File: config.mk
export PLATFORM = ihp-sg13g2
export DESIGN_NAME = eval_pipe
export DESIGN_NICKNAME = d
export VERILOG_FILES = /design/src/rtl/eval_pkg.sv /design/src/rtl/eval_rom.sv /design/src/rtl/eval_pipe.sv
export SDC_FILE = /design/constraint.sdc
export NUM_CORES = 1
export LEC_CHECK = 0
export BUFFER_PORTS_ARGS = -buffer_cell sg13g2_buf_2
export CAP_MARGIN = 30
export CORE_MARGIN = 20
export CORE_UTILIZATION = 33
export DETAILED_ROUTE_END_ITERATION = 12
export GPL_TIMING_DRIVEN = 1
export PLACE_DENSITY = 0.49
export SYNTH_ARGS = -nofsm -noshare
export SYNTH_HDL_FRONTEND = slang
export SYNTH_SLANG_ARGS = --single-unit
File: constraint.sdc
create_clock -name clk -period 1.9 [get_ports clk]
set_input_delay 0.19 -clock clk [delete_from_list [all_inputs] [get_ports clk]]
set_output_delay 0.19 -clock clk [all_outputs]
set_load 0.1 [all_outputs]
File: src/rtl/eval_pkg.sv
// eval_pkg: mode encodings and ROM contents shared by the evaluation pipeline
package eval_pkg;
  localparam logic [1:0] MODE_SUB_INV = 2'd0;
  localparam logic [1:0] MODE_FULL    = 2'd1;
  localparam logic [1:0] MODE_ROM     = 2'd2;
  localparam logic [1:0] MODE_INV     = 2'd3;
  function automatic logic [7:0] rom_value(input int unsigned addr);
    return addr == 0 ? 8'd57  :
           addr == 1 ? 8'd61  :
           addr == 2 ? 8'd22  :
           addr == 3 ? 8'd98  :
           addr == 4 ? 8'd121 :
           addr == 5 ? 8'd17  :
           addr == 6 ? 8'd13  : 8'd3;
  endfunction
endpackage

File: src/rtl/eval_rom.sv
// eval_rom: combinational lookup table, zero-extended to DATA_W
//   addr : lookup address
//   data : table value
module eval_rom #(
  parameter int DATA_W = 8,
  parameter int ADDR_W = 4
) (
  input  logic [ADDR_W-1:0] addr,
  output logic [DATA_W-1:0] data
);
  import eval_pkg::*;
  assign data = DATA_W'(rom_value(32'(addr)));
endmodule

File: src/rtl/eval_pipe.sv
// eval_pipe: handshaked operand evaluation pipeline (S1 capture, S2 ROM + partial sum, S3 sum, output saturate)
//   clk, rst_n          : clock, asynchronous active-low reset
//   in_valid/in_ready   : operand handshake (in1, in2, mode)
//   out_valid/out_ready : result handshake (result)
//   idle                : no valid transaction anywhere, clock may be stopped
module eval_pipe #(
  parameter int DATA_W = 8,
  parameter int ADDR_W = 4,
  parameter bit SAT    = 1'b0
) (
  input  logic              clk,
  input  logic              rst_n,
  input  logic              in_valid,
  output logic              in_ready,
  input  logic [DATA_W-1:0] in1,
  input  logic [DATA_W-1:0] in2,
  input  logic [1:0]        mode,
  output logic              out_valid,
  input  logic              out_ready,
  output logic [DATA_W-1:0] result,
  output logic              idle
);
  import eval_pkg::*;
  localparam int SW = DATA_W + 2;
  logic              adv;
  logic              s1_v_q, s1_v_d, s2_v_q, s2_v_d, s3_v_q, s3_v_d, out_v_q, out_v_d;
  logic [DATA_W-1:0] s1_in1_q, s1_in1_d, s1_inv2_q, s1_inv2_d;
  logic [1:0]        s1_mode_q, s1_mode_d, s2_mode_q, s2_mode_d;
  logic [DATA_W-1:0] s2_rom_q, s2_rom_d, result_q, result_d;
  logic [SW-1:0]     s2_p_q, s2_p_d, s3_sum_q, s3_sum_d;
  logic [DATA_W-1:0] rom_data;
  eval_rom #(.DATA_W(DATA_W), .ADDR_W(ADDR_W)) u_rom (
    .addr(s1_in1_q[ADDR_W-1:0]),
    .data(rom_data)
  );
  // Each data register loads only when the transaction entering it is valid,
  // so a drained pipeline holds every data bit constant.
  always_comb begin
    adv       = !out_v_q || out_ready;
    s1_v_d    = adv ? in_valid : s1_v_q;
    s2_v_d    = adv ? s1_v_q : s2_v_q;
    s3_v_d    = adv ? s2_v_q : s3_v_q;
    out_v_d   = adv ? s3_v_q : out_v_q;
    s1_in1_d  = adv && in_valid ? in1 : s1_in1_q;
    s1_inv2_d = adv && in_valid ? ~in2 : s1_inv2_q;
    s1_mode_d = adv && in_valid ? mode : s1_mode_q;
    s2_rom_d  = adv && s1_v_q ? rom_data : s2_rom_q;
    s2_mode_d = adv && s1_v_q ? s1_mode_q : s2_mode_q;
    s2_p_d    = !(adv && s1_v_q)       ? s2_p_q :
                s1_mode_q == MODE_ROM  ? SW'(s1_in1_q) :
                s1_mode_q == MODE_INV  ? SW'(s1_inv2_q) :
                                         SW'(s1_inv2_q) + SW'(s1_in1_q);
    s3_sum_d  = !(adv && s2_v_q)                                 ? s3_sum_q :
                s2_mode_q == MODE_FULL || s2_mode_q == MODE_ROM ? s2_p_q + SW'(s2_rom_q) :
                                                                  s2_p_q;
    // Wide sum either clamps or is truncated to the result width.
    result_d  = !(adv && s3_v_q)              ? result_q :
                SAT && |s3_sum_q[SW-1:DATA_W] ? '1 :
                                                s3_sum_q[DATA_W-1:0];
  end
  always_ff @(posedge clk or negedge rst_n)
    if (!rst_n) begin
      s1_v_q    <= 1'b0;
      s2_v_q    <= 1'b0;
      s3_v_q    <= 1'b0;
      out_v_q   <= 1'b0;
      s1_in1_q  <= '0;
      s1_inv2_q <= '0;
      s1_mode_q <= '0;
      s2_rom_q  <= '0;
      s2_mode_q <= '0;
      s2_p_q    <= '0;
      s3_sum_q  <= '0;
      result_q  <= '0;
    end else begin
      s1_v_q    <= s1_v_d;
      s2_v_q    <= s2_v_d;
      s3_v_q    <= s3_v_d;
      out_v_q   <= out_v_d;
      s1_in1_q  <= s1_in1_d;
      s1_inv2_q <= s1_inv2_d;
      s1_mode_q <= s1_mode_d;
      s2_rom_q  <= s2_rom_d;
      s2_mode_q <= s2_mode_d;
      s2_p_q    <= s2_p_d;
      s3_sum_q  <= s3_sum_d;
      result_q  <= result_d;
    end
  assign in_ready  = adv;
  assign out_valid = out_v_q;
  assign result    = result_q;
  assign idle      = !(s1_v_q || s2_v_q || s3_v_q || out_v_q);
endmodule

==> parameters.txt <==
Parameter                              Value

Setup path
  Setup crit start    s1_inv2_q[1]$_DFFE_PN0P_
  Register-to-Register Path Depth    8
  Setup slack of the most critical reg-to-reg path    between 0.2 and 0.3 ns
  Reg-to-reg critical path endpoint    s2_p_q[7]$_DFFE_PN0P_
  Type of origin of the critical path    flop
  WP data required    ~2 ns
  Worst setup path category    reg -> reg
  Crit path capture type    flop
  Signal arrival time at the worst endpoint    1.75 ns
  Capturing element of the worst setup path    s2_p_q[7]$_DFFE_PN0P_
  Launch instance of the worst register-to-register path    s1_inv2_q[1]$_DFFE_PN0P_
  CP max FO    7

Synthesis
  Dominant cell type by area after synthesis    dfrbpq_1
  Most used DFF post-synth    dfrbpq_1
  Fraction of post-synthesis cell area in the top cell type by area    0.5102
  Area of the mapped netlist    between 0.005 and 0.006 sq mm
  Cell variety after synth    26
  Synthesized Nets    336
  Synthesized area per cell    16.82 sq um
  Cells after Synth    roughly 310
  Number of synthesis warnings    1
  Most instantiated library cell after synthesis    dfrbpq_1
  Sequential cell area fraction in the yosys report    0.5102
  Ranking of synthesized cells by instance count    55 x dfrbpq_1, 47 x o21ai_1, 45 x nand2_1
  Count of state elements after synthesis    55
  Top area cells in the synthesized netlist    dfrbpq_1 51%, o21ai_1 8.1%, mux2_1 7.2%

STA
  Worst clock skew    0.007727 ns
  Share of the clock period used by the worst path after layout    0.8606
  Pins over their fanout limit    0
  Aggregate negative setup slack    0 ns
  Total count of hold-check failures in the final report    0
  Worst slew margin    0.8732
  Final-report max-slew violation count    0
  Worst-Margin Slew    about 0.32 ns
  Crit path time final    approximately 1.6 ns
  Setup repair after global routing missed its margin    no
  Finish-stage setup viols    0
  Max Fclk    just over 600 MHz

Detailed routing
  Metal2 WL    4649 um
  Amount of wire on Metal4 after detailed routing    around 70 um
  Drt first pass iters    4
  Final WL    8620 um
  DR WL/cell    23.30 um
  Vias after detailed routing    between 2000 and 2500
  Routed wl Metal3    around 3900 um
  ANT nets after route    0
  Number of remaining DRC errors    0
  Initial DRC count    99
  Detailed-route vias per instance    6.022

Run status
  Outcome    finished, final reports clean

Pwr
  Worst voltage drop across the vdd grid    9.605 mV
  P_int    about 3.1 mW
  Clk network pwr share    0.092
  Logic pwr share    0.373
  PD cells    between 800 and 900 mW/mm^2
  P_leak    616.0 nW
  Relative contribution of sequential cells to total power    0.536
  Sw Ratio    0.3365
  Net switching power of the design    1.551 mW
  Total Power Consumption    4.610 mW

Clocking
  Later-pin clock latency in the skew report    0.24 ns
  Root buffer cell    buf_4
  CTS tree    done
  Clock slew at the register clock pins of the worst setup and hold paths    0.05 ns
  Clock H-tree levels    3
  Post-CTS setup-driven buffer insertion count    0
  Hold-fix buffers, CTS    0
  Clock buffer depth    2
  Total clock buffers created by CTS    9
  Post-CTS sizing    0
  Sink Count    55

Place
  Dpl hpwl    ~6800 um
  Routability cong.    0.4999
  Port Buffers    32
  Placed cell area    between 0.005 and 0.006 sq mm

Floorplanning
  Row count    32
  Initial Utilization    0.3459
  Tapcells inserted    0
  Die Height    approximately 170 um
  Area of the core region    roughly 0.015 sq mm
  Die width    ~170 um
  Top-Level Pins    33
  Floorplan die area    0.02773 sq mm

Global routing
  Initial antenna violation count    0
  Total routing usage reported by global routing    0.04369
  Via count of the first global-routing pass    around 2300
  Global-route wire length before repair    about 14000 um
  Maximum number of pins on one net before global-route repair    9
  Congestion Overflow GR    0

Layout
  Number of nets at the end of the flow    between 300 and 400
  Post-route standard cell area excluding fillers    0.005759 sq mm
  Ratio of cells with drive above 1 in the final layout    0.1216
  Number of diodes added for antenna fixing    0
  Relative area change from synthesis to final layout    9.035%

Flow run
  Max-Cap Viols    0

Worst hold path
  Hold WC Path Type    in -> reg
==> registers in the layout, indices dropped and copies added (netlist names), 2 cells and up <==
signal / cells
s1_in1_q: 8
result: 8
s2_p_q: 8
s2_rom_q: 7
s2_mode_q: 2
s3_sum_q: 8
s1_mode_q: 2
s1_inv2_q: 8
==> final cells by class <==
cell class | count | area [sq um]
clock buffers | 9 | 130.6
clock inverters | 1 | 5.443
fillers | 984 | 9511
inverters | 18 | 97.98
multi-input cells | 227 | 2337
flip-flops and latches | 55 | 2694
repair buffers | 60 | 493.5
==> power groups by stage <==
stage | clock network (mW) | registers (mW) | logic (mW)
after CTS | 0.449 | 2.48 | 1.74
after floorplan | 0 | 2.69 | 1.18
after global routing | 0.479 | 2.52 | 1.90
after global placement | 0 | 2.50 | 1.71
after detailed placement | 0 | 2.51 | 1.73
final | 0.423 | 2.47 | 1.72
==> cells by family (layout without fill, tap and decap cells) <==
logic type | count (synthesis) | count (layout) | share of synthesized area
multiplexers | 22 | 22 | 0.07592
AO/OA/AOI/OAI | 91 | 91 | 0.1700
flip-flops | 55 | 55 | 0.5102
buffers and inverters | 32 | 88 | 0.04947
AND/OR/NAND/NOR | 94 | 94 | 0.1395
XOR/XNOR | 20 | 20 | 0.05497
==> critical path, cell delays in order, from the launching register on <==
cell and delay [ns]:
dfrbpq_1 0.25, nor2_1 0.09, o21ai_1 0.25, a21oi_2 0.13, a221oi_1 0.30, a22oi_1 0.16
mux2_1 0.15, xor2_1 0.10, o21ai_1 0.08
==> per-layer routing <==
metal | track usage | up-vias | share of wire
Metal1 | - | 1229 | -
Metal2 | 0.1049 | 980 | 0.54
Metal3 | 0.07330 | 19 | 0.45
Metal4 | 0 | 0 | 0.0079
Metal5 | 0 | - | 0
==> how the worst min path moves through the flow <==
stage                                  startpoint                       end  cells after the start
final                                      in2[4]  s1_inv2_q[4]$_DFFE_PN0P_                      2
after detailed placement  s3_sum_q[3]$_DFFE_PN0P_   s3_sum_q[3]$_DFFE_PN0P_                      2
after floorplan           s3_sum_q[7]$_DFFE_PN0P_   s3_sum_q[7]$_DFFE_PN0P_                      2
after global placement    s3_sum_q[2]$_DFFE_PN0P_   s3_sum_q[2]$_DFFE_PN0P_                      2
after CTS                                  in2[6]  s1_inv2_q[6]$_DFFE_PN0P_                      2
after global routing                       in2[3]  s1_inv2_q[3]$_DFFE_PN0P_                      2
==> per-stage QoR <==
step	cells	util	hold WS, ns	setup slack [ns]
after floorplan	314	-	0.2621	0.1672
after global placement	360	0.3682	0.2719	0.3342
after detailed placement	360	0.3682	0.2753	0.2611
after CTS	370	0.3771	0.07286	0.2428
after global routing	370	0.3771	0.06222	0.06634
final	370	0.3771	0.09030	0.2649
==> placed cells by master, fill, tap and decap left out, types with 9 or more instances in the layout <==
| cell | instances |
|---|---|
| dfrbpq_1 | 55 |
| o21ai_1 | 47 |
| nand2_1 | 45 |
| buf_2 | 32 |
| buf_1 | 28 |
| a21oi_1 | 23 |
| nor2_1 | 22 |
| mux2_1 | 21 |
| inv_1 | 19 |
| xnor2_1 | 17 |
| a21o_1 | 9 |
| buf_4 | 9 |
Power figures use the tool's default switching activity.
